--- src/rtl/sysid_probe_master_pkg.sv ---
// Shared types and constants for the system-ID probe master
// and the matching slave generator.
package sysid_pkg;

  typedef enum logic [2:0] {
    ST_IDLE    = 3'd0,
    ST_REQ_ID  = 3'd1,
    ST_WAIT_ID = 3'd2,
    ST_REQ_TS  = 3'd3,
    ST_WAIT_TS = 3'd4,
    ST_DONE    = 3'd5,
    ST_FAIL    = 3'd6
  } state_t;

  localparam logic SYSID_ID_ADDR = 1'b0;
  localparam logic SYSID_TS_ADDR = 1'b1;

  localparam logic [31:0] SYSID_EXPECTED_ID = 32'd15;
  localparam logic [31:0] SYSID_EXPECTED_TS = 32'd1411317456;

  function automatic logic is_busy(state_t s);
    return (s == ST_REQ_ID) || (s == ST_WAIT_ID) ||
           (s == ST_REQ_TS) || (s == ST_WAIT_TS);
  endfunction

endpackage

--- src/rtl/sysid_probe_master_if.sv ---
// Avalon-MM read-only bus between the probe master
// and the system-ID control slave.
interface sysid_probe_master_if;

  logic        avm_address;
  logic        avm_read;
  logic        avm_waitrequest;
  logic [31:0] avm_readdata;
  logic        avm_readdatavalid;

  modport master (
    output avm_address,
    output avm_read,
    input  avm_waitrequest,
    input  avm_readdata,
    input  avm_readdatavalid
  );

  modport slave (
    input  avm_address,
    input  avm_read,
    output avm_waitrequest,
    output avm_readdata,
    output avm_readdatavalid
  );

endinterface

--- src/rtl/sysid_timeout_counter.sv ---
// Saturating per-transaction cycle counter; expired flags
// the cycle whose increment reaches LIMIT.
module sysid_timeout_counter #(
  parameter int LIMIT = 255
) (
  input  logic clock,
  input  logic reset,
  input  logic clear,
  input  logic enable,
  output logic expired
);

  localparam int W = $clog2(LIMIT + 1);
  localparam logic [W-1:0] LIM    = W'(LIMIT);
  localparam logic [W-1:0] LIM_M1 = W'(LIMIT - 1);

  logic [W-1:0] count_q;
  logic [W-1:0] count_d;

  always_comb begin
    count_d = count_q;
    if (clear) begin
      count_d = '0;
    end else if (enable && (count_q != LIM)) begin
      count_d = count_q + 1'b1;
    end
  end

  always_ff @(posedge clock or posedge reset) begin
    if (reset) begin
      count_q <= '0;
    end else begin
      count_q <= count_d;
    end
  end

  assign expired = enable && (count_q >= LIM_M1);

endmodule

--- src/rtl/sysid_probe_master.sv ---
// Boot-time probe: reads ID and timestamp words from the
// system-ID slave and reports match/mismatch/timeout.
module sysid_probe_master
  import sysid_pkg::*;
#(
  parameter logic [31:0] EXPECTED_ID    = SYSID_EXPECTED_ID,
  parameter logic [31:0] EXPECTED_TS    = SYSID_EXPECTED_TS,
  parameter logic        ID_ADDR        = SYSID_ID_ADDR,
  parameter logic        TS_ADDR        = SYSID_TS_ADDR,
  parameter int          TIMEOUT_CYCLES = 255,
  parameter bit          AUTO_START     = 1'b1
) (
  input  logic                 clock,
  input  logic                 reset,
  input  logic                 start,
  sysid_probe_master_if.master avm,
  output logic                 busy,
  output logic                 done,
  output logic                 id_match,
  output logic                 ts_match,
  output logic                 timeout,
  output logic [31:0]          id_value,
  output logic [31:0]          ts_value
);

  state_t      state_q, state_d;
  logic        read_q, read_d;
  logic        addr_q, addr_d;
  logic        busy_q, busy_d;
  logic        done_q, done_d;
  logic        id_match_q, id_match_d;
  logic        ts_match_q, ts_match_d;
  logic        timeout_q, timeout_d;
  logic [31:0] id_value_q, id_value_d;
  logic [31:0] ts_value_q, ts_value_d;

  logic accept;
  logic rdv;
  logic launch;
  logic fail;
  logic tmo_clear;
  logic tmo_enable;
  logic tmo_expired;

  assign accept = read_q && !avm.avm_waitrequest;
  assign rdv    = avm.avm_readdatavalid;

  assign tmo_enable = is_busy(state_q);
  assign tmo_clear  = (state_d != state_q) &&
                      ((state_d == ST_REQ_ID) ||
                       (state_d == ST_REQ_TS));

  sysid_timeout_counter #(
    .LIMIT (TIMEOUT_CYCLES)
  ) u_tmo (
    .clock   (clock),
    .reset   (reset),
    .clear   (tmo_clear),
    .enable  (tmo_enable),
    .expired (tmo_expired)
  );

  always_comb begin
    state_d    = state_q;
    read_d     = read_q;
    addr_d     = addr_q;
    busy_d     = busy_q;
    done_d     = done_q;
    id_match_d = id_match_q;
    ts_match_d = ts_match_q;
    timeout_d  = timeout_q;
    id_value_d = id_value_q;
    ts_value_d = ts_value_q;
    launch     = 1'b0;
    fail       = 1'b0;

    unique case (state_q)
      ST_IDLE: launch = AUTO_START || start;
      ST_REQ_ID: begin
        if (accept) begin
          state_d = ST_WAIT_ID;
          read_d  = 1'b0;
        end else begin
          fail = tmo_expired;
        end
      end
      ST_WAIT_ID: begin
        // data beats the limit when both land together
        if (rdv) begin
          id_value_d = avm.avm_readdata;
          id_match_d = (avm.avm_readdata == EXPECTED_ID);
          state_d    = ST_REQ_TS;
          read_d     = 1'b1;
          addr_d     = TS_ADDR;
        end else begin
          fail = tmo_expired;
        end
      end
      ST_REQ_TS: begin
        if (accept) begin
          state_d = ST_WAIT_TS;
          read_d  = 1'b0;
        end else begin
          fail = tmo_expired;
        end
      end
      ST_WAIT_TS: begin
        if (rdv) begin
          ts_value_d = avm.avm_readdata;
          ts_match_d = (avm.avm_readdata == EXPECTED_TS);
          state_d    = ST_DONE;
          busy_d     = 1'b0;
          done_d     = 1'b1;
        end else begin
          fail = tmo_expired;
        end
      end
      ST_DONE, ST_FAIL: launch = start;
      default: state_d = ST_IDLE;
    endcase

    if (fail) begin
      state_d   = ST_FAIL;
      read_d    = 1'b0;
      busy_d    = 1'b0;
      done_d    = 1'b1;
      timeout_d = 1'b1;
    end

    if (launch) begin
      state_d    = ST_REQ_ID;
      read_d     = 1'b1;
      addr_d     = ID_ADDR;
      busy_d     = 1'b1;
      done_d     = 1'b0;
      timeout_d  = 1'b0;
      id_match_d = 1'b0;
      ts_match_d = 1'b0;
      id_value_d = '0;
      ts_value_d = '0;
    end
  end

  always_ff @(posedge clock or posedge reset) begin
    if (reset) begin
      state_q    <= ST_IDLE;
      read_q     <= 1'b0;
      addr_q     <= 1'b0;
      busy_q     <= 1'b0;
      done_q     <= 1'b0;
      id_match_q <= 1'b0;
      ts_match_q <= 1'b0;
      timeout_q  <= 1'b0;
      id_value_q <= '0;
      ts_value_q <= '0;
    end else begin
      state_q    <= state_d;
      read_q     <= read_d;
      addr_q     <= addr_d;
      busy_q     <= busy_d;
      done_q     <= done_d;
      id_match_q <= id_match_d;
      ts_match_q <= ts_match_d;
      timeout_q  <= timeout_d;
      id_value_q <= id_value_d;
      ts_value_q <= ts_value_d;
    end
  end

  assign avm.avm_read    = read_q;
  assign avm.avm_address = addr_q;
  assign busy            = busy_q;
  assign done            = done_q;
  assign id_match        = id_match_q;
  assign ts_match        = ts_match_q;
  assign timeout         = timeout_q;
  assign id_value        = id_value_q;
  assign ts_value        = ts_value_q;

endmodule

--- src/flat_wrapper.sv ---
// flat-port wrapper written by rule: the top's interface ports become plain ports
module sysid_probe_master_flat import sysid_pkg::*;
#(
  parameter logic [31:0] EXPECTED_ID    = SYSID_EXPECTED_ID,
  parameter logic [31:0] EXPECTED_TS    = SYSID_EXPECTED_TS,
  parameter logic        ID_ADDR        = SYSID_ID_ADDR,
  parameter logic        TS_ADDR        = SYSID_TS_ADDR,
  parameter int          TIMEOUT_CYCLES = 255,
  parameter bit          AUTO_START     = 1'b1
)
  (clock, reset, start, busy, done, id_match, ts_match, timeout, id_value, ts_value, avm_avm_address, avm_avm_read, avm_avm_waitrequest, avm_avm_readdata, avm_avm_readdatavalid);
  sysid_probe_master_if avm_i ();
  input  logic clock;
  input  logic reset;
  input  logic start;
  output logic busy;
  output logic done;
  output logic id_match;
  output logic ts_match;
  output logic timeout;
  output logic [31:0] id_value;
  output logic [31:0] ts_value;
  output wire logic [$bits(avm_i.avm_address)-1:0] avm_avm_address;
  output wire logic [$bits(avm_i.avm_read)-1:0] avm_avm_read;
  input wire logic [$bits(avm_i.avm_waitrequest)-1:0] avm_avm_waitrequest;
  input wire logic [$bits(avm_i.avm_readdata)-1:0] avm_avm_readdata;
  input wire logic [$bits(avm_i.avm_readdatavalid)-1:0] avm_avm_readdatavalid;
  assign avm_avm_address = avm_i.avm_address;
  assign avm_avm_read = avm_i.avm_read;
  assign avm_i.avm_waitrequest = avm_avm_waitrequest;
  assign avm_i.avm_readdata = avm_avm_readdata;
  assign avm_i.avm_readdatavalid = avm_avm_readdatavalid;
  sysid_probe_master #(.EXPECTED_ID(EXPECTED_ID), .EXPECTED_TS(EXPECTED_TS), .ID_ADDR(ID_ADDR), .TS_ADDR(TS_ADDR), .TIMEOUT_CYCLES(TIMEOUT_CYCLES), .AUTO_START(AUTO_START)) u_core (.clock(clock), .reset(reset), .start(start), .avm(avm_i), .busy(busy), .done(done), .id_match(id_match), .ts_match(ts_match), .timeout(timeout), .id_value(id_value), .ts_value(ts_value));
endmodule
--- config.mk ---
export PLATFORM = ihp-sg13g2
export DESIGN_NAME = sysid_probe_master_flat
export DESIGN_NICKNAME = d
export VERILOG_FILES = /design/src/rtl/sysid_probe_master_pkg.sv /design/src/rtl/sysid_probe_master_if.sv /design/src/rtl/sysid_timeout_counter.sv /design/src/rtl/sysid_probe_master.sv /design/src/flat_wrapper.sv
export SDC_FILE = /design/constraint.sdc
export NUM_CORES = 1
export LEC_CHECK = 0
export BUFFER_PORTS_ARGS = -buffer_cell sg13g2_buf_2
export CORE_ASPECT_RATIO = 0.9
export CORE_MARGIN = 35
export CORE_UTILIZATION = 57
export DETAILED_ROUTE_END_ITERATION = 10
export PLACE_DENSITY = 0.87
export SLEW_MARGIN = 20
export SYNTH_ARGS = -nofsm -noshare
export SYNTH_HDL_FRONTEND = slang
export SYNTH_SLANG_ARGS = --single-unit
--- constraint.sdc ---
create_clock -name clock -period 2.81 [get_ports clock]
set_input_delay 0 -clock clock [delete_from_list [all_inputs] [get_ports clock]]
set_output_delay 0 -clock clock [all_outputs]
set_load 0.005 [all_outputs]
==> impl_metrics.toml, run 1 <==
[critical_path]
crit_required_ns = 3.03
reg2reg_slack_ns = 0.80
cpLargestDelayFamily = "buffers and inverters"
crit_buf_inv = 4
worstReg2RegEnd = "u_core.id_value[18]"
crit_end = "u_core.id_value[18]"
cpPeakStageDelay_ns = 0.25
cpMostUsedCell = "buf_1"
path_class = "reg -> reg"
cp_cell_sequence = "buf_1 -> buf_1 -> nand2b_1 -> a21oi_1 -> o21ai_1 -> a221oi_1 -> nor2_2 -> buf_1 -> buf_1 -> mux2_1"
worstPathMaxFanout = 8
crit_slowest_cell = "buf_1"
worstPathArrival_ns = 2.23
ff2ff_path_depth = 10
critPathLaunch = "u_core.state_q[2]"
timing.rr.start = "u_core.state_q[2]"
crit_path_end_kind = "register"
cp.depth = 10
startpoint_type = "register"

[status]
violations = "fanout limit"
outcome = "complete, but fails checks"

[global_route]
grt_usage_pct = 8.023
grt_antenna_before_repair = 1
grt_pass1_vias = 3364
grt_pass1_wl_um = 27870
grt_max_degree = 17
grt-ovfl-total = 0

[power]
p_per_area_nw_per_um2 = 518.7
peakVddDrop_mv = 7.521
total_power_mw = 4.572
leakagePower_nw = 236.5

[logic_synthesis]
ys_seq_area_share_pct = 58.72
syn-cell-area_um2 = 6842
yosys_register_bits = 82
synth_top_cell_area_share_pct = 58.72
synth_area_leader_cell = "dfrbpq_1"
ys.warnings.count = 1
syn_inst = 347
syn_nets = 384
syn_avg_cell_area_um2 = 19.72
synth_cell_types = 29
yosys-top-cells-area = "dfrbpq_1 59%, mux2_1 8.5%, a22oi_1 5.2%, and2_1 4.6%, inv_1 3.2%"

[routing]
drt_pass1_iterations = 5
drt_wl_total_um = 19160
vias_per_cell = 6.526
drtIter0Drc = 310
drc = 0
routedWlPerCell_um = 35.61
routed-via-count = 3511
detail-route-antenna-nets = 0

[timing]
rsz0062_at_grt = "false"
hold_viol_final = 0
clock_skew_ns = 0.01658
holdWs_ns = 0.2386
finalMaxSlewViolations = 0
period_share_pct = 71.54
period_minus_slack_ns = 2.010
tns_ns = 0
fmax_mhz = 497.5
setup_violations = 0
fanout_violations = 1
tightest_slew_ns = 0.4032
relSlewSlack_pct = 83.92

[cts]
cts_resized = 0
ctsRootBufferMaster = "buf_4"
cts_max_path_buffers = 2
clk_latency_ns = 0.34
cts_tree = "built"
clkTransAtPathRegs_ns = 0.04
cts_setup_buffers = 0
cts_hold_buf = 35
htreeDepth = 4
cts.sinks = 82
cts_made_buffers = 17

[die]
io_pins = 108
dieArea_um2 = 32260
core.rowCount = 26
die_h_um = 173.9
start_util_pct = 60.43
die_w_um = 185.5
tap_cells = 0
core_area_um2 = 11320

[hold_path]
min_path_type = "in -> reg"

[layout]
drive_gt1_share_pct = 24.21
finalNetCount = 562
nFillCells = 405
area_growth_pct = 28.83
layout_common_cells = "107 x buf_2, 82 x dfrbpq_1, 54 x inv_1"
layout_commonest_cell = "buf_2"

[placed_design]
port_buffers = 107
gp_congestion = 0.5619
dp_hpwl_um = 14040

[flow_run]
maxCapViolCount = 0
## metal layers
metal   wire, um  track usage, %
Metal2     10030           21.28
Metal3      7386           10.83
Metal4      1741           1.064
Metal5         3               0
## metrics by stage
stage	setup slack (ns)	instances	utilization, %	cell area, um2
2_1_floorplan	1.181	347	-	6842
3_3_place_gp	0.9937	470	68.48	7753
3_5_place_dp	0.8829	470	68.48	7753
4_1_cts	0.8894	536	77.66	8793
5_1_grt	0.7243	538	77.85	8814
6_report	0.7998	538	77.85	8814
## worst reg2reg max path, delay by kind of cell, from the launching register on
kind	cells	stage delay [ns]
AND/OR/NAND/NOR	2	0.26
multiplexers	1	0.23
flip-flops	1	0.19
buffers and inverters	4	0.83
AO/OA/AOI/OAI	3	0.38
## Yosys cell counts (all sizes together)
library cell,n
xor2,4
mux2,33
nor2,16
inv,40
a221oi,2
a21oi,12
dfrbpq,82
nand4,7
nand3,5
nor4,8
xnor2,3
nand2,9
nand2b,5
and2,35
and3,1
or4,1
a22oi,33
o21ai,11
a21o,3
buf,21
or3,1
nor2b,6
nor3,5
or2,4
## cells by family (layout without fill, tap and decap cells)
group                     count (synthesis)  after routing  synth area share, %
other                                     0              1                    0
DFF                                      82             82                58.72
muxes                                    33             33                8.779
buffers and inverters                    61            251                7.983
xor gates and xnor gates                  7              7                1.485
AOI/OAI and AO/OA                        61             61                9.265
and+or+nand+nor                         103            103                13.77
## flip-flops by register name (all words and copies together) (netlist names)
register                flops
u_core.ts_value            32
u_core.done                 1
u_core.busy                 1
u_core.u_tmo.count_q        8
u_core.avm.avm_read         1
u_core.timeout              1
u_core.id_value            32
u_core.id_match             1
u_core.avm.avm_address      1
u_core.state_q              3
u_core.ts_match             1
## how the worst min path moves through the flow
stage | to | cells after the start | startpoint
after global routing | u_core.ts_value[16] | 4 | avm_avm_readdata[16]
final | u_core.ts_value[22] | 4 | avm_avm_readdata[22]
after global placement | u_core.ts_value[16] | 3 | avm_avm_readdata[16]
after floorplan | u_core.ts_match | 2 | avm_avm_readdata[10]
after CTS | u_core.id_value[3] | 2 | reset
after detailed placement | u_core.ts_value[22] | 3 | avm_avm_readdata[22]
## power breakdown
group	switching [mW]	internal, mW	total (mW)
clock network	0.320	0.444	0.764
registers	0.165	2.16	2.32
logic	0.729	0.755	1.48
## area by class of cell
| cell class | count | area, um2 | share of cell area (%) |
|---|---|---|---|
| Sequential cell | 82 | 4017 | 45.57 |
| Antenna cell | 1 | 5.443 | 0.06175 |
| Timing Repair Buffer | 180 | 1827 | 20.73 |
| Inverter | 40 | 217.7 | 2.470 |
| Clock buffer | 17 | 391.9 | 4.446 |
| Clock inverter | 14 | 76.20 | 0.8646 |
| Multi-Input combinational cell | 204 | 2279 | 25.85 |
Power figures use the tool's default switching activity.
==> run 2, diff against run 1 <==
Settings changed: ABC_AREA from default to 1, CORE_UTILIZATION 57 to 54, PLACE_DENSITY 0.87 to 0.82.
Clock period 2.81 ns to 2.1 ns, I/O delays scaled along.
==> run 2 against run 1 <==
Against the previous run:
- the run still ends with fanout limit unresolved
- register-to-register slack got worse by 0.32 ns
- fmax is 24% higher
- routed wire length fell by 7.4%
- clock skew down 0.013 ns
- sequential cell count did not move
- via count is 3.7% higher
- setup slack worse by 0.32 ns
- largest power group unchanged
==> impl_metrics.toml, run 2 <==
[status]
outcome = "complete, but fails checks"
violations = "fanout limit"

[cts]
cts_setup_buffers = 0
ctsRootBufferMaster = "buf_4"
clk_latency_ns = 0.33
htreeDepth = 4
clkTransAtPathRegs_ns = 0.04
cts_made_buffers = 17
cts_hold_buf = 34
cts_tree = "built"
cts_max_path_buffers = 2
cts_resized = 0
cts.sinks = 82

[logic_synthesis]
ys_seq_area_share_pct = 56.04
synthTopCellsByCount = "82 x dfrbpq_1, 72 x inv_1, 65 x o21ai_1"
synth_comb_area_leader = "simple AND/OR/NAND/NOR gates"
yosys-top-cells-area = "dfrbpq_1 56%, o21ai_1 8.2%, nand3_1 6.1%, inv_1 5.5%, nand2_1 4.8%"
muxShareOfSynthArea_pct = 0
syn_nets = 486
synth_compound_area_share_pct = 13.24
synth_cell_types = 25
syn_inst = 449
synth_xor_area_share_pct = 1.215
synthSimpleGateAreaFrac_pct = 18.45
synth_area_leader_cell = "dfrbpq_1"
synth_top_cell_area_share_pct = 56.04
ys.warnings.count = 1
syn-cell-area_um2 = 7169
yosys_register_bits = 82
synthFlopType = "dfrbpq_1"
syn_avg_cell_area_um2 = 15.97
yosysMostFrequentCell = "dfrbpq_1"

[flow_run]
maxCapViolCount = 0

[die]
tap_cells = 0
die_h_um = 179.3
dieArea_um2 = 34330
core.rowCount = 28
io_pins = 108
core_area_um2 = 12800
die_w_um = 191.5
start_util_pct = 55.99

[routing]
routed-via-count = 3642
drt_wl_total_um = 17750
drt_pass1_iterations = 6
dr_wl_metal4_um = 576
drc = 0
detail-route-antenna-nets = 0
route.metal3.wl_um = 7917
drtIter0Drc = 236
vias_per_cell = 5.700
routedWlPerCell_um = 27.77
metal2_length_um = 9255

[layout]
drive_gt1_share_pct = 20.97
nFillCells = 569
diodes = 0
area_growth_pct = 26.75
layout_commonest_cell = "buf_2"
layout_common_cells = "108 x buf_2, 86 x inv_1, 82 x dfrbpq_1"
regArea_um2 = 4017
multi_input_area_um2 = 2359
stdcell_area_um2 = 9087
finalNetCount = 664

[global_route]
grt_pass1_wl_um = 26480
grt-ovfl-total = 0
grt_usage_pct = 6.888
grt_max_degree = 17
grt_antenna_before_repair = 0
grt_pass1_vias = 3726

[timing]
relSlewSlack_pct = 89.46
finalMaxSlewViolations = 0
tns_ns = 0
fanout_violations = 1
tightest_slew_ns = 0.2643
setup_violations = 0
hold_viol_final = 0
rsz0062_at_grt = "false"
period_minus_slack_ns = 1.624
fmax_mhz = 615.9
period_share_pct = 77.32
clock_skew_ns = 0.003334

[placed_design]
dp_hpwl_um = 13930
port_buffers = 107
dpl_cell_area_um2 = 8063
gp_congestion = 0.5505

[critical_path]
path_class = "reg -> reg"
crit_path_end_kind = "register"
crit_required_ns = 2.30
cpPeakStageDelay_ns = 0.24
cpLargestDelayFamily = "buffers and inverters"
cp_cell_sequence = "buf_1 -> inv_4 -> nand3_1 -> nand2_2 -> nand2_2 -> nand2_2 -> nor2b_2 -> buf_1 -> buf_1 -> a21oi_1"
startpoint_type = "register"
crit_slowest_cell = "dfrbpq_1"
crit_buf_inv = 4
worstPathMaxFanout = 8
worstPathArrival_ns = 1.83

[hold_path]
min_path_type = "in -> async"

[power]
peakVddDrop_mv = 4.256
p_per_area_nw_per_um2 = 353.8
leakagePower_nw = 302.1
## run 2: changes by cell type in the layout (fill, tap and decap cells not counted), moves of 5 or more
cell	before	now
nor4_1	8	0
nand2_1	9	47
a21oi_1	12	37
inv_1	54	86
nand3_1	5	48
nor2_1	14	30
a22oi_1	33	1
mux2_1	32	0
o21ai_1	11	65
nor3_1	5	10
and2_1	35	5
## run 2: final timing paths
check                               startpoint  slack (ns)                       to  depth (start not counted)
setup / recovery             u_core.state_q[1]        0.48      u_core.id_value[17]                         10
min in group clock         avm_avm_waitrequest        0.06        u_core.state_q[1]                          5
hold reg to reg             u_core.id_value[9]        0.29       u_core.id_value[9]                          2
hold / removal                           reset        0.04      u_core.ts_value[10]                          2
max in group asynchronous                reset        1.42  u_core.u_tmo.count_q[4]                          5
setup reg to reg             u_core.state_q[1]        0.48      u_core.id_value[17]                         10
## run 2: cell type report
type	count	share of cell area [%]
Sequential cell	82	44.21
Multi-Input combinational cell	269	25.96
Timing Repair Buffer	183	20.17
Inverter	74	4.513
Clock buffer	17	4.313
Clock inverter	14	0.8387
## run 2: cell families after synthesis
logic type,count (synthesis)
flip-flops,82
AND/OR/NAND/NOR,159
buffers and inverters,98
AO/OA/AOI/OAI,104
XOR/XNOR,6
## run 2: per-stage QoR
step	power (mW)	util, %	std cells	setup slack (ns)	hold WS (ns)
after CTS	3.224	70.98	639	0.5121	0.01503
after detailed placement	2.178	62.98	574	0.5037	0.1917
after floorplan	2.098	-	449	0.4708	0.1029
after global placement	2.174	62.98	574	0.6167	0.1862
final	3.215	70.98	639	0.4764	0.03500
after global routing	3.300	70.98	639	0.3748	0.01578
## run 2: report_power, final
part / total, mW / internal [mW] / switching, mW
registers: 2.04 / 2.03 / 0.0109
clock network: 1.02 / 0.594 / 0.423
logic: 0.162 / 0.0856 / 0.0762
## run 2: per-layer routing
metal	vias up	part of all wire, %	track usage [%]
Metal1	1881	-	-
Metal2	1659	52	17.06
Metal3	102	45	11.11
Metal4	0	3.2	0.03872
Metal5	-	0	0
==> run 3, diff against run 2 <==
Clock period 2.1 ns to 1.55 ns, I/O delays scaled along.
==> run 3 against run 2 <==
Against the previous run:
- the flow still finishes with violations (fanout limit)
- clock skew rose by 0.0040 ns
- sequential cell count did not move
- final area rose by 1.1%
- sequential power rose by 35%
- hold slack improved by 0.042 ns
- via count rose by 1.8%
- largest cell class unchanged
==> impl_metrics.toml, run 3 (synthesis gave the netlist of run 2 again) <==
[global_route]
grt_max_degree = 17
grt_antenna_before_repair = 0
grt_pass1_vias = 3820
grt-ovfl-total = 0
grt_pass1_wl_um = 26630
grt_usage_pct = 6.910

[hold_path]
min_path_type = "in -> reg"
holdCritStartpoint = "avm_avm_waitrequest"

[layout]
drive_gt1_share_pct = 21.91
layout_commonest_cell = "buf_2"
layout_common_cells = "114 x buf_2, 85 x inv_1, 82 x dfrbpq_1"
stdcell_area_um2 = 9190
utilization_pct = 71.78
finalNetCount = 673
area_growth_pct = 28.20
diodes = 0

[die]
die_h_um = 179.3
die_w_um = 191.5
dieArea_um2 = 34330
core.rowCount = 28
start_util_pct = 55.99
tap_cells = 0
io_pins = 108
core_area_um2 = 12800

[timing]
holdWs_ns = 0.07658
fmax_mhz = 702.6
period_share_pct = 91.82
fin_ws_ns = 0.1268
finalMaxSlewViolations = 0
tns_ns = 0
hold_viol_final = 0
tightest_slew_ns = 0.2421
relSlewSlack_pct = 90.34
fanout_violations = 1
rsz0062_at_grt = "false"
period_minus_slack_ns = 1.423
clock_skew_ns = 0.007286
setup_violations = 0

[cts]
cts_made_buffers = 17
cts_max_path_buffers = 2
ctsRootBufferMaster = "buf_4"
clk_latency_ns = 0.33
cts_tree = "built"
cts.sinks = 82
clkTransAtPathRegs_ns = 0.03
htreeDepth = 4
cts_setup_buffers = 0

[flow_run]
maxCapViolCount = 0

[critical_path]
crit_required_ns = 1.75
cpPeakStageDelay_ns = 0.23
cpLargestDelayFamily = "simple AND/OR/NAND/NOR gates"
path_class = "reg -> reg"
worstPathMaxFanout = 8
timing.rr.start = "u_core.state_q[1]"
crit_slowest_cell = "dfrbpq_1"
critPathLaunch = "u_core.state_q[1]"
cp_cell_sequence = "buf_1 -> nand3_1 -> nand2_2 -> nand2_2 -> nand2_2 -> nor2b_2 -> buf_8 -> buf_1 -> nand2_1 -> o21ai_1"
worstPathArrival_ns = 1.63
crit_path_end_kind = "register"
crit_buf_inv = 3
startpoint_type = "register"
cpMostUsedCell = "nand2_2"

[placed_design]
gp_congestion = 0.5535
port_buffers = 107
dpl_cell_area_um2 = 8147
dp_hpwl_um = 13920
dp_slack_ns = 0.1499

[routing]
drtIter0Drc = 202
routedWlPerCell_um = 27.21
vias_per_cell = 5.724
drc = 0
detail-route-antenna-nets = 0
drt_wl_total_um = 17630
routed-via-count = 3709
drt_pass1_iterations = 4

[power]
peakVddDrop_mv = 6.035
p_per_area_nw_per_um2 = 473.9
leakagePower_nw = 295.3

[status]
outcome = "complete, but fails checks"
violations = "fanout limit"
==> run 3: cell count changes in the layout (fill, tap and decap cells not counted) <==
cell,previous run,this run
inv_1,86,85
dlygate4sd3_1,34,35
buf_8,16,17
buf_2,108,114
buf_1,41,42
inv_2,1,2
==> run 3: final timing paths <==
kind / end / slack [ns] / depth (start not counted)
setup / recovery: u_core.id_value[1] / 0.13 / 10
hold / removal: u_core.state_q[1] / 0.08 / 5
setup reg to reg: u_core.id_value[1] / 0.13 / 10
hold reg to reg: u_core.id_value[28] / 0.28 / 2
max in group asynchronous: u_core.ts_value[5] / 0.72 / 5
min in group asynchronous: u_core.id_value[22] / 0.31 / 3
==> run 3: repair_timing <==
item / CTS / global route
endpoints found under the setup margin: 0 / 2
hold buffers: 35 / 0
resized for setup: 0 / 2
hold endpoints to repair: 75 / 0
==> run 3: per-stage QoR <==
stage | total power, mW | cells
after floorplan | 2.837 | 449
after global placement | 2.948 | 582
after detailed placement | 2.952 | 582
after CTS | 4.372 | 648
after global routing | 4.476 | 648
final | 4.355 | 648
==> run 3: final cells by class <==
| type | instances | area, um2 |
|---|---|---|
| clock buffer | 17 | 391.9 |
| fill | 590 | 3612 |
| timing repair buffer | 192 | 1934 |
| inverter | 74 | 411.9 |
| sequential | 82 | 4017 |
| clock inverter | 14 | 76.20 |
| multi-input combinational | 269 | 2359 |
==> run 3: where the power goes <==
group          total (mW)  switching, mW  internal [mW]
Clock                1.37          0.568          0.805
Combinational       0.223          0.105          0.119
Sequential           2.76         0.0146           2.74
==> run 3: worst register-to-register path, stage delays in order (launching register included) <==
cell and delay, ns:
dfrbpq_1 0.23, buf_1 0.14, nand3_1 0.09, nand2_2 0.07, nand2_2 0.05, nand2_2 0.11, nor2b_2 0.16, buf_8 0.13
buf_1 0.17, nand2_1 0.09, o21ai_1 0.05
==> run 3: per-layer routing <==
layer	track usage [%]	up-vias	wire length, um
Metal1	-	1894	-
Metal2	17.46	1703	9103
Metal3	10.90	110	7861
Metal4	0	2	644
Metal5	0	-	20
